--- config.mk ---
export PLATFORM = ihp-sg13g2
export DESIGN_NAME = stim_gen
export DESIGN_NICKNAME = d
export VERILOG_FILES = /design/src/rtl/stim_gen_pkg.sv /design/src/rtl/stim_gen_step.sv /design/src/rtl/stim_gen.sv
export SDC_FILE = /design/constraint.sdc
export NUM_CORES = 1
export LEC_CHECK = 0
export BUFFER_PORTS_ARGS = -buffer_cell sg13g2_buf_2
export CAP_MARGIN = 30
export CORE_MARGIN = 20
export CORE_UTILIZATION = 25
export DETAILED_ROUTE_END_ITERATION = 8
export PLACE_DENSITY = 0.43
export SLEW_MARGIN = 20
export SYNTH_ARGS = -nofsm -noshare
export SYNTH_HDL_FRONTEND = slang
export SYNTH_SLANG_ARGS = --single-unit
--- constraint.sdc ---
create_clock -name clk -period 2.2 [get_ports clk]
set_input_delay 0.44 -clock clk [delete_from_list [all_inputs] [get_ports clk]]
set_output_delay 0.44 -clock clk [all_outputs]
set_load 0.01 [all_outputs]
--- src/rtl/stim_gen_pkg.sv ---
// rtl/stim_gen_pkg.sv - shared encodings and vector mapping for the stimulus sequencer
package stim_gen_pkg;

    typedef enum logic [1:0] {
        MODE_BIN  = 2'd0,
        MODE_GRAY = 2'd1,
        MODE_WALK = 2'd2,
        MODE_DOWN = 2'd3
    } mode_e;

    typedef enum logic [1:0] {
        ST_IDLE = 2'd0,
        ST_RUN  = 2'd1,
        ST_DONE = 2'd2
    } state_e;

    localparam int LEN_FULL = 16;
    localparam int LEN_WALK = 4;

    function automatic logic [3:0] map_vec(input mode_e m, input logic [3:0] k);
        logic [3:0] v;
        case (m)
            MODE_BIN:  v = k;
            MODE_GRAY: v = k ^ (k >> 1);
            MODE_WALK: v = 4'b0001 << k[1:0];
            MODE_DOWN: v = 4'hF - k;
            default:   v = 4'h0;
        endcase
        return v;
    endfunction

    function automatic logic [3:0] last_idx(input mode_e m);
        return (m == MODE_WALK) ? 4'(LEN_WALK - 1) : 4'(LEN_FULL - 1);
    endfunction

endpackage

--- src/rtl/stim_gen_step.sv ---
// rtl/stim_gen_step.sv - step_timer: div+1 cycle period counter for vector hold time
module step_timer
    import stim_gen_pkg::*;
#(
    parameter int DIV_WIDTH = 8
) (
    input  logic                 clk,
    input  logic                 rst,
    input  logic                 load,
    input  logic                 run,
    input  logic [DIV_WIDTH-1:0] div,
    output logic                 tick
);

    logic [DIV_WIDTH-1:0] count;
    logic [DIV_WIDTH-1:0] div_q;

    // div is captured at load so later input changes cannot alter the period
    always_ff @(posedge clk or posedge rst) begin
        if (rst) begin
            count <= '0;
            div_q <= '0;
        end else if (load) begin
            count <= div;
            div_q <= div;
        end else if (run) begin
            if (count == '0) begin
                count <= div_q;
            end else begin
                count <= count - 1'b1;
            end
        end
    end

    assign tick = run && (count == '0);

endmodule

--- src/rtl/stim_gen.sv ---
// rtl/stim_gen.sv - programmable 4-bit stimulus sequencer with per-vector strobe
module stim_gen
    import stim_gen_pkg::*;
#(
    parameter int DIV_WIDTH = 8
) (
    input  logic                 clk,
    input  logic                 rst,
    input  logic                 start,
    input  logic                 stop,
    input  logic [1:0]           mode,
    input  logic [DIV_WIDTH-1:0] div,
    output logic                 a,
    output logic                 b,
    output logic                 c,
    output logic                 d,
    output logic [3:0]           vec_idx,
    output logic                 step_valid,
    output logic                 busy,
    output logic                 done
);

    state_e     state, state_n;
    mode_e      mode_q, mode_n;
    logic [3:0] vec_q, vec_n;
    logic [3:0] idx_q, idx_n;
    logic       sv_q, sv_n;
    logic       accept;
    logic       tick;

    assign accept = (state == ST_IDLE) && start && !stop;

    step_timer #(.DIV_WIDTH(DIV_WIDTH)) u_timer (
        .clk  (clk),
        .rst  (rst),
        .load (accept),
        .run  (state == ST_RUN),
        .div  (div),
        .tick (tick)
    );

    always_ff @(posedge clk or posedge rst) begin
        if (rst) begin
            state  <= ST_IDLE;
            mode_q <= MODE_BIN;
            vec_q  <= 4'h0;
            idx_q  <= 4'h0;
            sv_q   <= 1'b0;
        end else begin
            state  <= state_n;
            mode_q <= mode_n;
            vec_q  <= vec_n;
            idx_q  <= idx_n;
            sv_q   <= sv_n;
        end
    end

    always_comb begin
        state_n = state;
        mode_n  = mode_q;
        vec_n   = 4'h0;
        idx_n   = 4'h0;
        sv_n    = 1'b0;
        case (state)
            ST_IDLE: begin
                if (accept) begin
                    state_n = ST_RUN;
                    mode_n  = mode_e'(mode);
                    vec_n   = map_vec(mode_e'(mode), 4'h0);
                    sv_n    = 1'b1;
                end
            end
            ST_RUN: begin
                // stop outranks a pending step so no strobe escapes an abort
                if (stop) begin
                    state_n = ST_IDLE;
                end else if (tick) begin
                    if (idx_q == last_idx(mode_q)) begin
                        state_n = ST_DONE;
                    end else begin
                        idx_n = idx_q + 4'h1;
                        vec_n = map_vec(mode_q, idx_q + 4'h1);
                        sv_n  = 1'b1;
                    end
                end else begin
                    idx_n = idx_q;
                    vec_n = vec_q;
                end
            end
            ST_DONE: begin
                state_n = ST_IDLE;
            end
            default: begin
                state_n = ST_IDLE;
            end
        endcase
    end

    assign a          = vec_q[0];
    assign b          = vec_q[1];
    assign c          = vec_q[2];
    assign d          = vec_q[3];
    assign vec_idx    = idx_q;
    assign step_valid = sv_q;
    assign busy       = (state == ST_RUN);
    assign done       = (state == ST_DONE);

endmodule

* Word-level counts from Yosys, hierarchy flattened
Cells that the tools add are included.
** Operators by class
- Bitwise operators :: 1
- Shift-type cells :: 1
- Equality and inequality tests :: 12
- Muxes and demuxes :: 25
- $add $sub $neg :: 3
- Reduce and logical (&&, ||, !) cells :: 12
** Operators by type and width (count)
- 4-bit 2-to-1 mux :: 9
- 8-bit 2-to-1 mux :: 3
- 4-bit case mux with 4 select lines :: 1
- 4-bit case mux with 3 select lines :: 1
- 2-bit equality test, second input constant :: 5
- 8-bit zero test :: 1
- 2-bit 2-to-1 mux :: 4
- 4-bit case mux with 2 select lines :: 1
- 8-bit by 1-bit subtractor with 8-bit output, second input constant :: 1
- 2-bit by 1-bit equality test with 1-bit output, second input constant :: 3
- 2-bit zero test :: 3
- 3-bit != test, second input constant :: 2
- 4-bit by 1-bit adder with 4-bit output, second input constant :: 1
- 4-bit equality test :: 1
- 1-bit 2-to-1 mux :: 4
- 2-bit case mux with 2 select lines :: 1
- 1-bit by 2-bit left shift with 4-bit output, first input constant :: 1
- 4-bit subtractor, first input constant :: 1
- 4-bit by 3-bit XOR with 4-bit output :: 1
- 1-bit logical AND :: 3
- 3-bit AND reduction :: 1
- 2-bit != test, second input constant :: 1
- 1-bit case mux with 2 select lines :: 1
- 2-bit AND reduction :: 1
- 3 further kinds :: 3
** Word-level totals
- Word-level logic and storage cells :: 61
- Register bits after elaboration :: 29
- Bits of input ports :: 14
- Output and inout port bits :: 11

* Logic depth before layout (Yosys ltp)
Gate-level depths: netlist of the first run.
- Depth after elaboration :: 7
- Gate-level depth with buffers :: 6
- Mapped depth without buffers :: 6

* Cells and area by module
A second synthesis of the first run with hierarchy kept.
** Unflattened totals
- Cell total of the unflattened synthesis :: 192
- Area, all modules :: 3040.6 um^2
** By module, submodules not included
- stim_gen :: sequential area each 636.9 um^2, area an instance 1603.9 um^2, times used 1, cells an instance 113
- step_timer :: sequential area each 783.8 um^2, area an instance 1436.8 um^2, times used 1, cells an instance 79

* Worst setup path after synthesis of the first run
Ideal clock, no wire load.
- Kind :: input -> register
- Start point :: in stop
- End point :: reg u_timer.div_q[0]
- Setup slack :: 989 ps
- Data required time :: 2078 ps
- Arrival :: 1089 ps
- Buffers on the path :: 1
- Library setup time :: 122 ps
- Stages :: 4
- Path through :: nand2b_1 nor3_2 buf_2 mux2_1
** Between the ends
- Cells in the longest elaborated chain, start to end :: 2
** RTL lines
- from (decl) :: line stim_gen.sv:10 : input logic stop,
- 1-bit zero test :: line stim_gen.sv:31 : assign accept = (state == ST_IDLE) && start && !stop;
- 1-bit logical AND :: line stim_gen.sv:31
- to (signal assigned) :: line stim_gen_step.sv:25 : div_q <= div;
- to (decl) :: line stim_gen_step.sv:16 : logic [DIV_WIDTH-1:0] div_q;
No other way between the ends.
A chain may end at the register's enable or synchronous reset.

* Final worst setup path of the first run
- Start point :: reg idx_q[0], in the netlist vec_idx[0]
- End point :: out vec_idx[0]
** RTL lines
- from (decl) :: line stim_gen.sv:26 : logic [3:0] idx_q, idx_n;
- from (signal assigned) :: line stim_gen.sv:53 : idx_q <= idx_n;
- to (decl) :: line stim_gen.sv:17 : output logic [3:0] vec_idx,
No word-level cell between the ends.

==> impl_metrics.tcl, run 1 <==
set metrics [dict create \
    status "finished, final reports clean" \
    post-place-ws_ns 0.7491 \
    synth_nets 195 \
    grt_first_pass_wirelength_um 9439 \
    cts-root-buf "buf_4" \
    first_pass_iters 4 \
    n_antenna_cell 0 \
    critPathLaunchType "register" \
    routed_wl_um 6041 \
    synth_most_common_cell "dfrbpq_1" \
    fmax_mhz 748.4 \
    setup_ws_ns 0.8639 \
    ios 25 \
    fin_setup_tns_ns 0 \
    vias 1343 \
    rows 28 \
    start_util 0.2584 \
    ys_ff_latch 29 \
    yosys.area.top_type "dfrbpq_1" \
    post-dp-hpwl_um 4681 \
    crit_arrival_ns 0.90 \
    drt-initial-drc-count 56 \
    finalMaxSlewViolations 0 \
    cp_max_fo 8 \
    cts_resized 0 \
    die-height_um 148.9 \
    avgSynthCellArea_um2 16.39 \
    vias_per_cell 6.050 \
    area_growth_syn_to_layout_pct 13.39 \
    utilization 0.2930 \
    wire_per_inst_um 27.21 \
    antenna_left 0 \
    cts_made_buffers 9 \
    synthCells 181 \
    ys_seq_area_frac 0.4789 \
    cpMaxStageDelayCell "buf_1" \
    rsz0062_at_grt "no" \
    hp-class "reg -> reg" \
    drive_gt1_frac 0.1892 \
    wl_metal3_um 2775 \
    fin_worst_skew_ns 0.002854 \
    synth_ff_type "dfrbpq_1" \
    nNetsFinal 235 \
    min_period_over_period 0.6073 \
    path_cells "buf_1, buf_1, buf_2" \
    tightestPinTransition_ns 0.2951 \
    wl_metal2_um 3223 \
    cts_setup_buffers 0 \
    hold_viol 0 \
    cts_max_level 3 \
    grt_overflow 0 \
    max_slew_margin 0.8823 \
    route.detailed.drc 0 \
    syn-cell-area_mm2 0.002967 \
    synth_area_leaders "dfrbpq_1, mux2_1, o21ai_1, nor2_1, nand2_1" \
    route.metal4.wl_um 42 \
    drv_fanout 0 \
    clk_pin_slew_worst_paths_ns 0.04 \
    yosysWarnings 1 \
    critPathMostFrequentCell "buf_1" \
    ir_worst_vdd_mv 3.210 \
    cts_buffer_depth 2 \
    antenna_found_initial 0 \
    clk_latency_ns 0.22 \
    grt_max_degree 9 \
    cpPeakStageDelay_ns 0.20 \
    crit_type "reg -> out" \
    setup_viol 0 \
    place_area_mm2 0.003217 \
    numClockSinks 29 \
    die_w_um 148.9 \
    synth_common_cells "dfrbpq_1, o21ai_1, mux2_1, nor2_1, nand2_1" \
    cts_hold_buffers 0 \
    cts_tree "built" \
    grt_pass1_vias 1448 \
    grt_use_total 0.04013 \
    coreArea_mm2 0.01148 \
    numPortBuffers 24 \
    p_per_area_mw_per_mm2 486.2 \
    cp-end-kind "output pin" \
    final_cell_area_mm2 0.003364 \
    power.leakage_nw 516.6 \
    drv_cap 0 \
    taps 0 \
    dieArea_mm2 0.02218 \
    period_minus_slack_ns 1.336 \
    required_ns 1.76 \
    synth_top_area_share 0.4789 \
    ys_types 33 \
    globalplace.congestion 0.4788 \
]
-- report_power, final --
| group | internal, mW | switching, mW | total, mW |
|---|---|---|---|
| Sequential | 0.924 | 0.0913 | 1.02 |
| Combinational | 0.170 | 0.166 | 0.337 |
| Clock | 0.153 | 0.130 | 0.283 |
| Total | 1.25 | 0.387 | 1.64 |
-- registers in the layout, indices dropped and copies added (netlist names) --
name / cells
u_timer.count: 8
u_timer.div_q: 8
vec_idx: 4
vec_q: 4
mode_q: 2
state: 2
step_valid: 1
-- worst paths after layout --
path | startpoint | to | slack, ns | depth (start not counted)
max | vec_idx[0] | vec_idx[0] | 0.86 | 3
min | u_timer.div_q[2] | u_timer.div_q[2] | 0.31 | 2
max reg2reg | state[1] | vec_q[0] | 0.91 | 6
min reg2reg | u_timer.div_q[2] | u_timer.div_q[2] | 0.31 | 2
max in group asynchronous | rst | u_timer.div_q[7] | 1.16 | 4
min in group asynchronous | rst | u_timer.div_q[6] | 0.53 | 2
-- critical path, delay by kind of cell, from the launching register on --
kind / cells / cell delay [ns]
flops: 1 / 0.19
buf+inv: 3 / 0.49
-- metrics by stage --
stage | hold slack, ns | std cells | power (mW)
floorplan | 0.2797 | 181 | 1.257
CTS | 0.3142 | 222 | 1.651
global route | 0.3258 | 222 | 1.730
detailed placement | 0.3017 | 210 | 1.363
finish | 0.3058 | 222 | 1.635
global placement | 0.2994 | 210 | 1.366
-- layout make-up --
type | instances | area (um2)
Multi-Input combinational cell | 132 | 1415
Inverter | 11 | 61.69
Fill cell | 804 | 8118
Clock inverter | 3 | 16.33
Timing Repair Buffer | 38 | 319.3
Sequential cell | 29 | 1421
Clock buffer | 9 | 130.6
-- cell usage in the layout, fill, tap and decap left out, types with 3 or more instances in the layout --
cell type,n
dfrbpq_1,29
nand2_1,12
nand2b_1,4
and2_1,5
inv_1,13
xor2_1,3
nor3_1,4
xnor2_1,3
buf_4,9
a21oi_1,7
nand3_1,6
a21o_1,3
buf_2,24
a221oi_1,3
buf_1,14
nor2b_1,4
mux2_1,15
nor2_1,15
a22oi_1,6
o21ai_1,25
-- metal layers --
layer,track usage,part of all wire
Metal4,0,0.0070
Metal3,0.06924,0.46
Metal5,0,0
Metal2,0.09402,0.53
-- logic make-up after synthesis --
group	after synthesis	share of synthesized area
compound gates	44	0.1473
xor+xnor	6	0.02936
buf+inv	20	0.04404
flops	29	0.4789
mux	15	0.09175
simple gates	67	0.2086
No activity file was read; power rests on OpenSTA's default activity.
==> run 2, diff against run 1 <==
--- a/config.mk
+++ b/config.mk
@@ -10,7 +10,7 @@
 export CORE_MARGIN = 20
 export CORE_UTILIZATION = 25
 export DETAILED_ROUTE_END_ITERATION = 8
-export PLACE_DENSITY = 0.43
+export PLACE_DENSITY = 0.45
 export SLEW_MARGIN = 20
 export SYNTH_ARGS = -nofsm -noshare
 export SYNTH_HDL_FRONTEND = slang
==> constraint.sdc (replaced) <==
create_clock -name clk -period 1.1 [get_ports clk]
set_input_delay 0.22 -clock clk [delete_from_list [all_inputs] [get_ports clk]]
set_output_delay 0.22 -clock clk [all_outputs]
set_load 0.01 [all_outputs]
==> run 2 against run 1 <==
  * Via count increased by 8.5%
  * Die area unchanged
  * Final cell count increased by 12%
  * First-iteration DRC count increased by 46%
  * Core utilization increased by 2.3 points
  * Clock-buffer cell count unchanged
==> impl_metrics.tcl, run 2 (synthesized netlist as in run 1, its figures left out) <==
set metrics [dict create \
    grtUsagemetal4 0 \
    setup_viol 0 \
    first_pass_iters 4 \
    setup_ws_ns 0.06336 \
    dp.cells 237 \
    fmax_mhz 964.7 \
    numClockSinks 29 \
    seqCellArea_mm2 0.001426 \
    crit_type "reg -> reg" \
    power.leakage_nw 504.7 \
    drv_fanout 0 \
    tightestPinTransition_ns 0.2073 \
    grt.busiest_layer "Metal2" \
    cts_tree "built" \
    cts_made_buffers 9 \
    holdCritStartpoint "mode[0]" \
    cts-root-buf "buf_4" \
    cp-end-kind "register" \
    crit_arrival_ns 1.14 \
    grt_overflow 0 \
    ios 25 \
    p_seq_frac 0.581 \
    post-place-ws_ns -0.07742 \
    hold_path_depth 3 \
    p_int_mw 2.581 \
    grt_pass1_vias 1487 \
    cts_hold_buffers 0 \
    multi_input_area_mm2 0.001428 \
    r2r-end "u_timer.count[7]" \
    ir_worst_vdd_mv 7.223 \
    utilization 0.3157 \
    rr_worst_depth 5 \
    drt-initial-drc-count 82 \
    finalNonFillerCells 249 \
    clk_latency_ns 0.22 \
    die_w_um 148.9 \
    drive_gt1_frac 0.2249 \
    fin_worst_skew_ns 0.003510 \
    combPwrFrac 0.252 \
    numPortBuffers 24 \
    area_growth_syn_to_layout_pct 22.20 \
    min_period_over_period 0.9424 \
    crit_buf_inv 0 \
    grt_use_total 0.03917 \
    final_cell_mix "buf_1, buf_2, dfrbpq_1" \
    top_regs "u_timer.count x8, u_timer.div_q x8" \
    drv_cap 0 \
    cp_top_family "simple AND/OR/NAND/NOR gates" \
    finalMaxSlewViolations 0 \
    hp-class "in -> reg" \
    status "finished, final reports clean" \
    critPathMostFrequentCell "mux2_1" \
    route.detailed.drc 0 \
    final_cell_area_mm2 0.003625 \
    place_area_mm2 0.003455 \
    vias_per_cell 5.851 \
    max_slew_margin 0.9173 \
    cts_buffer_depth 2 \
    rows 28 \
    p_switching_uw 807.7 \
    metal2_usage 0.09360 \
    wire_per_inst_um 24.31 \
    fill_cells 781 \
    fin_setup_tns_ns 0 \
    antenna_left 0 \
    clockPowerShare 0.166 \
    cts_max_level 3 \
    globalplace.congestion 0.4854 \
    dieArea_mm2 0.02218 \
    cp_max_fo 4 \
    post-dp-hpwl_um 4829 \
    coreArea_mm2 0.01148 \
    nNetsFinal 262 \
    reg2reg_setup_slack_ns 0.06 \
    hold_viol 0 \
    period_minus_slack_ns 1.037 \
    cpMaxStageDelayCell "nor4_2" \
    n_antenna_cell 0 \
    taps 0 \
    swShare 0.2383 \
    die-height_um 148.9 \
    path_cells "nor4_2, nand3_1, nor2_2, mux2_1, mux2_1" \
    p_per_area_mw_per_mm2 935.0 \
    mostFrequentLayoutCell "buf_1" \
    cpPeakStageDelay_ns 0.21 \
    clk_pin_slew_worst_paths_ns 0.04 \
    antenna_found_initial 0 \
    reg2reg_from "u_timer.count[0]" \
    vias 1457 \
    start_util 0.2584 \
    grt_max_degree 9 \
    critPathLaunchType "register" \
    grtUsagemetal3 0.06620 \
    routed_wl_um 6053 \
    hold_end "mode_q[0]" \
    grt_first_pass_wirelength_um 9360 \
    required_ns 1.20 \
]
run 2: timing repair:
item | 4_1_cts | 5_1_grt
setup endpoints to repair | 0 | 5
setup buffers | 0 | 0
gates resized for setup | 0 | 6
hold endpoints to repair | 0 | 0
run 2: power by group through the flow:
stage	logic (mW)	registers (mW)	clock network, mW
5_1_grt	0.945	2.00	0.623
4_1_cts	0.858	1.97	0.580
6_report	0.855	1.97	0.564
3_5_place_dp	0.847	1.98	0
3_3_place_gp	0.853	1.98	0
2_1_floorplan	0.528	1.99	0
run 2: worst max-delay path by stage:
stage                       endpoint  slack (ns)              from  cells past startpoint
floorplan           u_timer.count[7]       0.006  u_timer.count[0]                      5
global placement    u_timer.count[4]       -0.08              stop                      7
detailed placement  u_timer.count[4]       -0.08              stop                      7
CTS                         vec_q[2]        0.02  u_timer.count[7]                      6
global route        u_timer.count[5]       -0.02  u_timer.count[0]                      6
finish              u_timer.count[7]        0.06  u_timer.count[0]                      5
run 2: final cells by class:
| class | count | share of cell area |
|---|---|---|
| clock inverter | 3 | 0.004505 |
| inverter | 11 | 0.01702 |
| sequential | 29 | 0.3934 |
| clock buffer | 9 | 0.03604 |
| multi-input combinational | 132 | 0.3939 |
| timing repair buffer | 65 | 0.1552 |
run 2: per-layer routing:
metal / share of wire / wire length [um]
Metal2: 0.53 / 3205
Metal3: 0.45 / 2721
Metal4: 0.021 / 127
Metal5: 0 / 0
run 2: worst register-to-register path, stage by stage, from the launching register on:
cell and delay [ns]:
dfrbpq_2 0.19, nor4_2 0.21, nand3_1 0.16, nor2_2 0.08, mux2_1 0.17, mux2_1 0.11
run 2: through the flow:
| stage | total power [mW] | hold slack [ns] |
|---|---|---|
| after floorplan | 2.513 | 0.2797 |
| after global placement | 2.835 | 0.3131 |
| after detailed placement | 2.827 | 0.3111 |
| after CTS | 3.403 | 0.1666 |
| after global routing | 3.566 | 0.1607 |
| final | 3.390 | 0.1802 |
